File: src/rtl/id_ex_stage.sv
// ID/EX pipeline register: latches decoded control and operands into EX,
// resolves the destination register, and inserts bubbles on load-use hazards.
module id_ex_stage #(
    parameter int DATA_W = 32,
    parameter int CNT_W  = 16
) (
    input  logic              clk,
    input  logic              rst_n,
    input  logic              id_valid,
    input  logic              id_load_upper,
    input  logic              id_jal,
    input  logic              id_reg_write,
    input  logic              id_mem_to_reg,
    input  logic              id_mem_write,
    input  logic              id_alu_src,
    input  logic              id_reg_dst,
    input  logic              id_branch,
    input  logic              id_syscall,
    input  logic [1:0]        id_jump,
    input  logic [4:0]        id_alu_control,
    input  logic [3:0]        id_bcu_control,
    input  logic [4:0]        id_rs,
    input  logic [4:0]        id_rt,
    input  logic [4:0]        id_rd,
    input  logic [4:0]        id_shamt,
    input  logic [DATA_W-1:0] id_rs_data,
    input  logic [DATA_W-1:0] id_rt_data,
    input  logic [DATA_W-1:0] id_imm_ext,
    input  logic [DATA_W-1:0] id_pc_plus4,
    input  logic              stall_in,
    input  logic              flush,
    output logic              ex_valid,
    output logic              ex_load_upper,
    output logic              ex_jal,
    output logic              ex_reg_write,
    output logic              ex_mem_to_reg,
    output logic              ex_mem_write,
    output logic              ex_alu_src,
    output logic              ex_reg_dst,
    output logic              ex_branch,
    output logic              ex_syscall,
    output logic [1:0]        ex_jump,
    output logic [4:0]        ex_alu_control,
    output logic [3:0]        ex_bcu_control,
    output logic [4:0]        ex_rs,
    output logic [4:0]        ex_rt,
    output logic [4:0]        ex_shamt,
    output logic [4:0]        ex_write_reg,
    output logic [DATA_W-1:0] ex_rs_data,
    output logic [DATA_W-1:0] ex_rt_data,
    output logic [DATA_W-1:0] ex_imm_ext,
    output logic [DATA_W-1:0] ex_pc_plus4,
    output logic              load_use_stall,
    output logic              stall_out,
    output logic [CNT_W-1:0]  bubble_count
);

    logic       uses_rs;
    logic       uses_rt;
    logic       rs_hit;
    logic       rt_hit;
    logic       bubble;
    logic [4:0] write_reg_d;

    assign uses_rs = !(id_load_upper | (id_jump == 2'b01));
    assign uses_rt = !id_alu_src | id_mem_write | id_branch;
    assign rs_hit  = uses_rs & (ex_write_reg == id_rs);
    assign rt_hit  = uses_rt & (ex_write_reg == id_rt);

    // A flushed ID slot is killed anyway, so it never raises a hazard.
    assign load_use_stall = ex_valid & ex_mem_to_reg
                          & (ex_write_reg != 5'd0)
                          & id_valid & !flush
                          & (rs_hit | rt_hit);

    assign stall_out = load_use_stall | stall_in;
    assign bubble    = flush | load_use_stall;

    assign write_reg_d = id_reg_dst ? id_rd
                       : (id_jal ? 5'd31 : id_rt);

    always_ff @(posedge clk or negedge rst_n) begin
        if (!rst_n) begin
            ex_valid       <= 1'b0;
            ex_load_upper  <= 1'b0;
            ex_jal         <= 1'b0;
            ex_reg_write   <= 1'b0;
            ex_mem_to_reg  <= 1'b0;
            ex_mem_write   <= 1'b0;
            ex_alu_src     <= 1'b0;
            ex_reg_dst     <= 1'b0;
            ex_branch      <= 1'b0;
            ex_syscall     <= 1'b0;
            ex_jump        <= 2'b00;
            ex_alu_control <= 5'd0;
            ex_bcu_control <= 4'd0;
            ex_rs          <= 5'd0;
            ex_rt          <= 5'd0;
            ex_shamt       <= 5'd0;
            ex_write_reg   <= 5'd0;
            ex_rs_data     <= '0;
            ex_rt_data     <= '0;
            ex_imm_ext     <= '0;
            ex_pc_plus4    <= '0;
            bubble_count   <= '0;
        end else if (!stall_in) begin
            if (bubble) begin
                ex_valid       <= 1'b0;
                ex_load_upper  <= 1'b0;
                ex_jal         <= 1'b0;
                ex_reg_write   <= 1'b0;
                ex_mem_to_reg  <= 1'b0;
                ex_mem_write   <= 1'b0;
                ex_alu_src     <= 1'b0;
                ex_reg_dst     <= 1'b0;
                ex_branch      <= 1'b0;
                ex_syscall     <= 1'b0;
                ex_jump        <= 2'b00;
                ex_alu_control <= 5'd0;
                ex_bcu_control <= 4'd0;
                ex_rs          <= 5'd0;
                ex_rt          <= 5'd0;
                ex_shamt       <= 5'd0;
                ex_write_reg   <= 5'd0;
                ex_rs_data     <= '0;
                ex_rt_data     <= '0;
                ex_imm_ext     <= '0;
                ex_pc_plus4    <= '0;
                if (bubble_count != {CNT_W{1'b1}})
                    bubble_count <= bubble_count + 1'b1;
            end else begin
                ex_valid       <= id_valid;
                ex_load_upper  <= id_load_upper;
                ex_jal         <= id_jal;
                ex_reg_write   <= id_reg_write;
                ex_mem_to_reg  <= id_mem_to_reg;
                ex_mem_write   <= id_mem_write;
                ex_alu_src     <= id_alu_src;
                ex_reg_dst     <= id_reg_dst;
                ex_branch      <= id_branch;
                ex_syscall     <= id_syscall;
                ex_jump        <= id_jump;
                ex_alu_control <= id_alu_control;
                ex_bcu_control <= id_bcu_control;
                ex_rs          <= id_rs;
                ex_rt          <= id_rt;
                ex_shamt       <= id_shamt;
                ex_write_reg   <= write_reg_d;
                ex_rs_data     <= id_rs_data;
                ex_rt_data     <= id_rt_data;
                ex_imm_ext     <= id_imm_ext;
                ex_pc_plus4    <= id_pc_plus4;
            end
        end
    end

endmodule
File: config.mk
export PLATFORM = asap7
export DESIGN_NAME = id_ex_stage
export DESIGN_NICKNAME = d
export VERILOG_FILES = /design/src/rtl/id_ex_stage.sv
export SDC_FILE = /design/constraint.sdc
export NUM_CORES = 1
export LEC_CHECK = 0
export BUFFER_PORTS_ARGS = -buffer_cell BUFx4_ASAP7_75t_R
export CORE_MARGIN = 1
export CORE_UTILIZATION = 30
export CORNER = TC
export CTS_CLUSTER_DIAMETER = 5
export DETAILED_ROUTE_END_ITERATION = 12
export PLACE_DENSITY = 0.54
export SETUP_SLACK_MARGIN = 10.0
export SLEW_MARGIN = 15
export SYNTH_ARGS = -nofsm -noshare
export SYNTH_HDL_FRONTEND = slang
export SYNTH_SLANG_ARGS = --single-unit
export TNS_END_PERCENT = 5
File: constraint.sdc
# times in ps, capacitances in fF
create_clock -name clk -period 430 [get_ports clk]
set_input_delay 86 -clock clk [delete_from_list [all_inputs] [get_ports clk]]
set_output_delay 86 -clock clk [all_outputs]
set_load 2 [all_outputs]
File: asap7_excerpts/config.mk
# Some lines of asap7/config.mk
# The design's config.mk overrides what is set with ?=.
export DONT_USE_CELLS          = *x1p*_ASAP7* *xp*_ASAP7*
export DONT_USE_CELLS          += SDF* ICG*
export IO_PLACER_H             ?= M4
export IO_PLACER_V             ?= M5
export PLACE_DENSITY ?= 0.60
export MIN_ROUTING_LAYER       ?= M2
export MIN_CLK_ROUTING_LAYER   ?= M4
export MAX_ROUTING_LAYER       ?= M7
File: asap7_excerpts/tech.lef
# Some lines of asap7/lef/asap7_tech_1x_201209.lef
LAYER M2
  TYPE ROUTING ;
  DIRECTION HORIZONTAL ;
  WIDTH 0.018 ;
  PITCH 0.045 0.036 ;
END M2
LAYER M3
  TYPE ROUTING ;
  DIRECTION VERTICAL ;
  PITCH 0.036 ;
  WIDTH 0.018 ;
END M3
LAYER M4
  TYPE ROUTING ;
  DIRECTION HORIZONTAL ;
  PITCH 0.048 ;
  WIDTH 0.024 ;
END M4
LAYER M5
  TYPE ROUTING ;
  DIRECTION VERTICAL ;
  PITCH 0.048 ;
  WIDTH 0.024 ;
END M5
LAYER M6
  TYPE ROUTING ;
  DIRECTION HORIZONTAL ;
  PITCH 0.064 ;
  WIDTH 0.032 ;
END M6
LAYER M7
  TYPE ROUTING ;
  DIRECTION VERTICAL ;
  PITCH 0.064 ;
  WIDTH 0.032 ;
  TYPE ROUTING ;
  DIRECTION VERTICAL ;
END M7
# Some lines of asap7/lef/asap7sc7p5t_28_R_1x_220121a.lef
SITE asap7sc7p5t
  CLASS CORE ;
  SIZE 0.054 BY 0.270 ;
END asap7sc7p5t
File: asap7_excerpts/setRC.tcl
# Some lines of asap7/setRC.tcl
# kohm/um and fF/um, for estimates until the routed wires are extracted.
set_layer_rc -layer M2 -resistance 4.62311E-02 -capacitance 1.84542E-01
set_layer_rc -layer M3 -resistance 3.63251E-02 -capacitance 1.53955E-01
set_layer_rc -layer M4 -resistance 2.03083E-02 -capacitance 1.89434E-01
set_layer_rc -layer M5 -resistance 1.93005E-02 -capacitance 1.71593E-01
set_layer_rc -layer M6 -resistance 1.18619E-02 -capacitance 1.76146E-01
set_layer_rc -layer M7 -resistance 1.25311E-02 -capacitance 1.47030E-01
set_wire_rc -signal -resistance 3.23151E-02 -capacitance 1.73323E-01
set_wire_rc -clock -resistance 5.13971E-02 -capacitance 1.44549E-01
File: asap7_excerpts/cells.lib
/* An excerpt, not the whole library; the values are those that the flow read. Cells: for some kinds
   of gate, the type with the most instances after synthesis. It also covers part of the worst setup
   path after layout. Delay tables are given for some arcs of that path. Where several tables fit an
   arc's edges, the slowest sets its delay; tables that set no delay on this path are left out. The
   other tables are samples, cut to their first index points. All files have the units and
   conditions of the first. Everything else is left out. */
/* asap7/lib/NLDM/asap7sc7p5t_AO_RVT_TT_nldm_211120.lib.gz */
library (asap7sc7p5t_AO_RVT_TT_nldm_211120) {
  delay_model : table_lookup;
  capacitive_load_unit (1,ff);
  leakage_power_unit : "1pW";
  time_unit : "1ps";
  voltage_unit : "1V";
  nom_temperature : 25;
  nom_voltage : 0.7;
  operating_conditions (PVT_0P7V_25C) {
    process : 1;
    temperature : 25;
    voltage : 0.7;
  }
  power_lut_template (power_template_7x7_x1) {
    variable_1 : input_transition_time;
    variable_2 : total_output_net_capacitance;
  }
  cell (AO22x2_ASAP7_75t_R) {
    area : 0.1458;
    leakage_power () {
      value : 189.949;
    }
    pin (Y) {
      direction : output;
      function : "(A1 * A2) + (B1 * B2)";
      internal_power () {
        related_pin : "B2";
        when : "(!A1 * !A2 * B1)";
        rise_power (power_template_7x7_x1) {
          index_1 ("5, 10, 20");
          index_2 ("1.44, 2.88, 5.76");
          values ( \
            "0.166602, 0.174744, 0.18295", \
            "0.162717, 0.170307, 0.178593", \
            "0.15372, 0.161137, 0.168581" \
          );
        }
      }
    }
    pin (A1) {
      direction : input;
      capacitance : 0.510194;
    }
    pin (A2) {
      direction : input;
      capacitance : 0.558678;
    }
    pin (B1) {
      direction : input;
      capacitance : 0.546109;
    }
    pin (B2) {
      direction : input;
      capacitance : 0.584891;
    }
  }
}
/* asap7/lib/NLDM/asap7sc7p5t_INVBUF_RVT_TT_nldm_220122.lib.gz */
library (asap7sc7p5t_INVBUF_RVT_TT_nldm_211120) {
  cell (BUFx2_ASAP7_75t_R) {
    area : 0.0729;
    leakage_power () {
      value : 136.426;
    }
    pin (Y) {
      direction : output;
      function : "A";
    }
    pin (A) {
      direction : input;
      capacitance : 0.534279;
    }
  }
  cell (INVx1_ASAP7_75t_R) {
    area : 0.04374;
    leakage_power () {
      value : 51.1588;
    }
    pin (Y) {
      direction : output;
      function : "!A";
    }
    pin (A) {
      direction : input;
      capacitance : 0.619928;
    }
  }
}
/* asap7/lib/NLDM/asap7sc7p5t_SEQ_RVT_TT_nldm_220123.lib */
library (asap7sc7p5t_SEQ_RVT_TT_nldm_220123) {
  lu_table_template (delay_template_7x7) {
    variable_1 : input_net_transition;
    variable_2 : total_output_net_capacitance;
  }
  power_lut_template (passive_power_template_7x1) {
    variable_1 : input_transition_time;
  }
  cell (DFFASRHQNx1_ASAP7_75t_R) {
    area : 0.37908;
    leakage_power () {
      value : 288.555;
    }
    pin (QN) {
      direction : output;
      function : "IQN";
      timing () {
        related_pin : "CLK";
        timing_sense : non_unate;
        timing_type : rising_edge;
        cell_fall (delay_template_7x7) {
          index_1 ("5, 10, 20, 40, 80, 160, 320");
          index_2 ("0.72, 1.44, 2.88, 5.76, 11.52, 23.04, 46.08");
          values ( \
            "52.3163, 58.133, 67.2161, 80.6453, 102.26, 141.037, 216.121", \
            "54.0278, 59.8579, 68.9454, 82.3745, 103.994, 142.767, 217.848", \
            "57.3852, 63.2169, 72.3062, 85.7377, 107.359, 146.133, 221.215", \
            "63.0432, 68.8819, 77.9739, 91.4094, 113.046, 151.79, 226.828", \
            "71.2421, 77.1001, 86.1947, 99.6339, 121.274, 160.028, 235.072", \
            "82.509, 88.3227, 97.4044, 110.844, 132.466, 171.227, 246.26", \
            "97.6352, 103.419, 112.47, 125.896, 147.549, 186.348, 261.403" \
          );
        }
      }
    }
    pin (CLK) {
      direction : input;
      capacitance : 0.462899;
      internal_power () {
        when : "(!D * !RESETN * !SETN * !QN)";
        rise_power (passive_power_template_7x1) {
          index_1 ("5, 10, 20");
          values ( \
            "0.267014, 0.264108, 0.259228" \
          );
        }
      }
    }
    pin (D) {
      direction : input;
      capacitance : 0.561679;
    }
    pin (RESETN) {
      direction : input;
      capacitance : 0.73979;
    }
    pin (SETN) {
      direction : input;
      capacitance : 1.07945;
    }
    ff (IQN,IQNN) {
      clear : "!SETN";
      clocked_on : "CLK";
      next_state : "!D";
      preset : "!RESETN";
    }
  }
}
/* asap7/lib/NLDM/asap7sc7p5t_SIMPLE_RVT_TT_nldm_211120.lib.gz */
library (asap7sc7p5t_SIMPLE_RVT_TT_nldm_211120) {
  lu_table_template (delay_template_7x7_x1) {
    variable_1 : input_net_transition;
    variable_2 : total_output_net_capacitance;
  }
  cell (OR3x1_ASAP7_75t_R) {
    area : 0.08748;
    pin (Y) {
      direction : output;
      function : "(A) + (B) + (C)";
      timing () {
        related_pin : "A";
        timing_sense : positive_unate;
        timing_type : combinational;
        cell_fall (delay_template_7x7_x1) {
          index_1 ("5, 10, 20, 40, 80, 160, 320");
          index_2 ("0.72, 1.44, 2.88, 5.76, 11.52, 23.04, 46.08");
          values ( \
            "25.7458, 29.3404, 35.2803, 45.5561, 64.7056, 102.143, 176.808", \
            "26.7856, 30.3813, 36.3023, 46.604, 65.7187, 103.179, 177.828", \
            "29.6559, 33.2429, 39.1567, 49.4658, 68.614, 106.062, 180.722", \
            "35.1281, 38.7962, 44.7739, 55.0552, 74.2353, 111.694, 186.353", \
            "43.2963, 47.0516, 53.1983, 63.8639, 83.2008, 120.714, 195.362", \
            "55.0486, 59.0514, 65.3853, 75.8466, 95.5756, 133.269, 208.129", \
            "72.1277, 76.5694, 83.3569, 94.335, 113.851, 151.605, 226.904" \
          );
        }
      }
    }
    pin (A) {
      direction : input;
      capacitance : 0.591509;
    }
    pin (B) {
      direction : input;
      capacitance : 0.553062;
    }
    pin (C) {
      direction : input;
      capacitance : 0.553348;
    }
  }
  cell (XNOR2x1_ASAP7_75t_R) {
    area : 0.17496;
    pin (Y) {
      direction : output;
      function : "(A * B) + (!A * !B)";
      timing () {
        related_pin : "A";
        timing_sense : positive_unate;
        timing_type : combinational;
        when : "B";
        cell_fall (delay_template_7x7_x1) {
          index_1 ("5, 10, 20, 40, 80, 160, 320");
          index_2 ("0.72, 1.44, 2.88, 5.76, 11.52, 23.04, 46.08");
          values ( \
            "17.6996, 19.9394, 24.0637, 32.0966, 48.2442, 80.7502, 145.909", \
            "19.3918, 21.6212, 25.8281, 33.9543, 50.0417, 82.5506, 147.715", \
            "22.6639, 24.9484, 29.152, 37.3107, 53.5036, 86.0182, 151.183", \
            "27.9816, 30.2574, 34.5572, 42.8573, 59.1928, 91.6525, 156.847", \
            "35.312, 37.8061, 42.2731, 50.5731, 66.8038, 99.382, 164.512", \
            "45.2438, 47.9869, 52.6594, 61.1154, 77.5503, 110.139, 175.076", \
            "58.4098, 61.5383, 66.6368, 75.4158, 91.9182, 124.48, 189.388" \
          );
        }
      }
    }
    pin (A) {
      direction : input;
      capacitance : 1.51956;
    }
    pin (B) {
      direction : input;
      capacitance : 1.51635;
    }
  }
  cell (XNOR2x2_ASAP7_75t_R) {
    area : 0.16038;
    leakage_power () {
      value : 236.537;
    }
    pin (Y) {
      direction : output;
      function : "(A * B) + (!A * !B)";
    }
    pin (A) {
      direction : input;
      capacitance : 0.972655;
    }
    pin (B) {
      direction : input;
      capacitance : 0.940348;
    }
  }
}
# Use of the excerpt's cells after synthesis
# synth_cells_by_type
cell	n	total_area_um2
INVx1	197	8.617
DFFASRHQNx1	185	70.130
AO22x2	120	17.496
BUFx2	24	1.750
XNOR2x2	12	1.925
OR3x1	8	0.700
XNOR2x1	1	0.175
types not in the excerpt (24)	123	14.740
total	670	115.532

# Slew, load and delay along the final worst setup path
# Extracted parasitics: loads include the wires, and delays are computed at the effective capacitance, not at the whole load.
# layout_launch
path_type	register to output
launch_clock_arrival_ps	86.7
# layout_path_arcs
cell	pins	edge_in_out	wire_delay_in_ps	input_transition_ps	fanout	load_fF	cell_delay_ps	t_out_ps
DFFASRHQNx1	CLK->QN	rise->fall	0.0	17.8	4	4.34	78.1	164.8
XNOR2x1	A->Y	fall->fall	0.6	50.0	1	0.66	29.6	195.0
OR3x1	A->Y	fall->fall	0.1	14.7	1	0.72	28.2	223.2
OR4x1	B->Y	fall->fall	0.0	11.8	1	1.18	38.3	261.6
AOI21x1	A1->Y	fall->rise	0.1	17.3	2	1.37	15.4	277.1
OR2x2	B->Y	rise->rise	0.1	20.6	2	1.95	24.3	301.5
BUFx4f	A->Y	rise->rise	0.2	15.8	1	2.92	19.9	321.6
# layout_capture
t_arrival_ps	322.1
t_required_ps	344.0
setup_slack_ps	21.9

==> impl_metrics.env <==
export IMPL_adder_and_majority_cell_fraction_of_the_synthesized_area_pct=0
export IMPL_grt_use_total_pct=8.30
export IMPL_route_detailed_drc=0
export IMPL_crit_path_cell_trace="XNOR2x1 > OR3x1 > OR4x1 > AOI21x1 > OR2x2 > BUFx4f"
export IMPL_worst_setup_hold_path_clk_slew_ps=18
export IMPL_detailroute_via_count=8673
export IMPL_clock_sinks=185
export IMPL_outcome="finished, final reports clean"
export IMPL_clock_root_buffer="BUFx4"
export IMPL_final_nets=1380
export IMPL_timing_worst_setup_path_type="reg -> out"
export IMPL_yosys_warnings=1
export IMPL_initialDrtViolationCount=174
export IMPL_critical_path_max_stage_delay_ps=78
export IMPL_top_level_ports=360
export IMPL_use_m2_pct=18.7
export IMPL_die_y_extent_um=21.6
export IMPL_core_area_um2=380
export IMPL_gr_overflow_total=0
export IMPL_maxSlewHeadroom_pct=27.9
export IMPL_initial_core_util_pct=30.4
export IMPL_timing_fmax_mhz=2450
export IMPL_fillerInstances=1890
export IMPL_finish_cell_count_without_fillers=1364
export IMPL_timing_worst_slew_pin_value_ps=231
export IMPL_post_synth_top_area_fraction_pct=60.7
export IMPL_power_share_switching_pct=31.2
export IMPL_clkPwrFrac_pct=33.4
export IMPL_htree_levels=4
export IMPL_synth_seq_area_share_pct=60.7
export IMPL_layout_commonest_cell="BUFx4"
export IMPL_share_seq_of_total_power_pct=38.4
export IMPL_synth_ff_latch_count=185
export IMPL_avgRoutedWirePerCell_um=2.34
export IMPL_synth_area_leader_cell="DFFASRHQNx1"
export IMPL_antenna_cells_inserted=0
export IMPL_buffer_ports_inserted=359
export IMPL_syn_to_final_growth_pct=44.6
export IMPL_cp_data_required_time_ps=344
export IMPL_p_switching_mw=0.384
export IMPL_route_final_wire_length_mm=3.19
export IMPL_timing_hold_violations_final=0
export IMPL_timing_critical_path_slowest_stage_cell="DFFASRHQNx1"
export IMPL_synth_comb_area_leader="compound AO/OA/AOI/OAI gates"
export IMPL_p_per_area_nw_per_um2=7380
export IMPL_grt_start_max_net_pins=82
export IMPL_groute_layer_m4_usage_pct=5.94
export IMPL_num_rows=72
export IMPL_worstSetupStartpointType="register"
export IMPL_fp_dieArea_um2=468
export IMPL_synthXorXnorAreaFrac_pct=2.37
export IMPL_avgViaCountPerCell=6.36
export IMPL_cts_buffers_inserted=17
export IMPL_power_combinational_fraction_pct=28.2
export IMPL_timing_setup_tns_ps=0
export IMPL_end_kind="output port"
export IMPL_post_synth_num_cell_types=31
export IMPL_vias_in_the_first_global_route=8024
export IMPL_die_x_um=21.6
export IMPL_leakage_nw=120
export IMPL_worst_hold_path_type="in -> async"
export IMPL_ant_nets=0
export IMPL_cp_max_fo=4
export IMPL_grt_pass1_wl_mm=4.71
export IMPL_final_critical_path_setup_slack_ps=21.9
export IMPL_rsz0062_at_grt="yes"
export IMPL_fin_crit_ps=408
export IMPL_stdcell_area_um2=167
export IMPL_use_m3_pct=13.2
export IMPL_final_setup_skew_ps=5.30
export IMPL_share_of_layout_cells_above_drive_strength_1_pct=45.0
export IMPL_cap_violations=0
export IMPL_post_synth_cell_area_avg_um2=0.172
export IMPL_post_dp_hpwl_mm=2.36
export IMPL_gp_routability_congestion=0.562
export IMPL_synth_top_cells_by_area="DFFASRHQNx1, AO22x2, INVx1"
export IMPL_post_synth_instance_area_um2=116
export IMPL_most_frequent_cells_in_the_layout="BUFx4, INVx1, DFFASRHQNx1, TIEHIx1, AO22x2"
export IMPL_netlist_instances=670
export IMPL_timing_hold_ws_ps=15.0
export IMPL_gr_max_usage_layer="M2"
export IMPL_place_ws_ps=51.6
export IMPL_timing_final_max_slew_violations=0
export IMPL_clk_latency_ps=88
export IMPL_dr_pass1_iters=5
export IMPL_synth_simple_gate_area_share_pct=3.99
export IMPL_placed_area_um2=161
export IMPL_cp_data_arrival_time_ps=322
export IMPL_post_route_period_util_pct=94.9
export IMPL_placed_cells_incl_taps=1327
export IMPL_ir_drop_mv=2.50
export IMPL_synthesized_area_fraction_occupied_by_ao_oa_aoi_and_oai_cells_pct=21.8
export IMPL_tritoncts_clock_tree="done"
export IMPL_internal_power_mw=0.848
export IMPL_max_clock_path_buffers=2
export IMPL_total_setup_violations_reported_at_the_end_of_the_flow=0
power by group through the flow:
stage | Sequential [mW] | Combinational [mW] | Clock [mW]
6_report | 0.473 | 0.348 | 0.412
5_1_grt | 0.477 | 0.367 | 0.436
4_1_cts | 0.474 | 0.352 | 0.421
3_5_place_dp | 0.482 | 0.350 | 0
3_3_place_gp | 0.482 | 0.349 | 0
2_1_floorplan | 0.477 | 0.184 | 0
final cells by class:
type                       count  area [um^2]  share of cell area (%)
sequential                   185         70.1                    42.0
timing repair buffer         374         38.2                    22.9
multi-input combinational    246         32.5                    19.5
inverter                     198         8.68                    5.19
tie                          185         8.09                    4.85
clock buffer                  24         4.45                    2.66
tap                          144         4.20                    2.51
clock inverter                 8        0.714                   0.428
Yosys cell counts:
cell type	instances
OR2x2	1
INVx2	1
AND2x2	2
XNOR2x1	1
OAI22x1	1
BUFx6f	14
BUFx2	24
NOR2x1	8
BUFx3	1
AO221x1	1
OAI21x1	2
AO32x1	5
NOR2x2	1
AO22x1	45
OR5x1	2
OA21x2	1
AO22x2	120
OA211x2	1
AOI21x1	4
TIEHIx1	1
NAND2x1	8
BUFx12f	1
AND3x1	6
XNOR2x2	12
OR4x1	8
OR3x1	8
AND4x1	4
AND5x1	1
DFFASRHQNx1	185
INVx1	197
XOR2x2	4
metrics by stage:
stage                     utilization, %  total power, mW
final                               43.9             1.23
after global routing                43.9             1.28
after CTS                           43.9             1.25
after detailed placement            42.5            0.832
after global placement              42.5            0.831
after floorplan                        -            0.662
worst max-delay path: cells and delay by family (launching register included):
kind / cells / cell delay [ps]
DFF: 1 / 78
AOI/OAI and AO/OA: 1 / 15
buffers and inverters: 1 / 20
xor gates and xnor gates: 1 / 30
and+or+nand+nor: 3 / 91
final timing paths:
kind	cells past startpoint	to	slack (ps)	start
hold reg to reg	1	bubble_count[15]	60	bubble_count[15]
min in group clk	2	ex_pc_plus4[18]	22	id_pc_plus4[18]
setup / recovery	6	stall_out	22	ex_write_reg[4]
setup reg to reg	9	ex_pc_plus4[29]	52	ex_write_reg[4]
hold / removal	2	ex_imm_ext[14]	15	rst_n
max in group asynchronous	3	ex_imm_ext[0]	249	rst_n
kinds of logic (layout without fill, tap and decap cells):
family,Yosys count,count (layout)
other,1,185
XOR/XNOR,17,17
AO/OA/AOI/OAI,180,180
AND/OR/NAND/NOR,49,49
flip-flops,185,185
buffers and inverters,238,604
what timing repair did:
action | CTS | global route
pin swaps | 3 | 4
hold endpoints to repair | 0 | 2
setup endpoints to repair | 1 | 2
gates resized for setup | 1 | 1
hold buffers | 0 | 1
cloned | 0 | 0
setup buffers | 3 | 1
layer usage:
metal	wire, um	part of all wire, %
M3	1240	39
M2	1210	38
M4	512	16
M5	230	7.2
M7	0	0
M6	0	0
(Power assumes the default switching activity.)
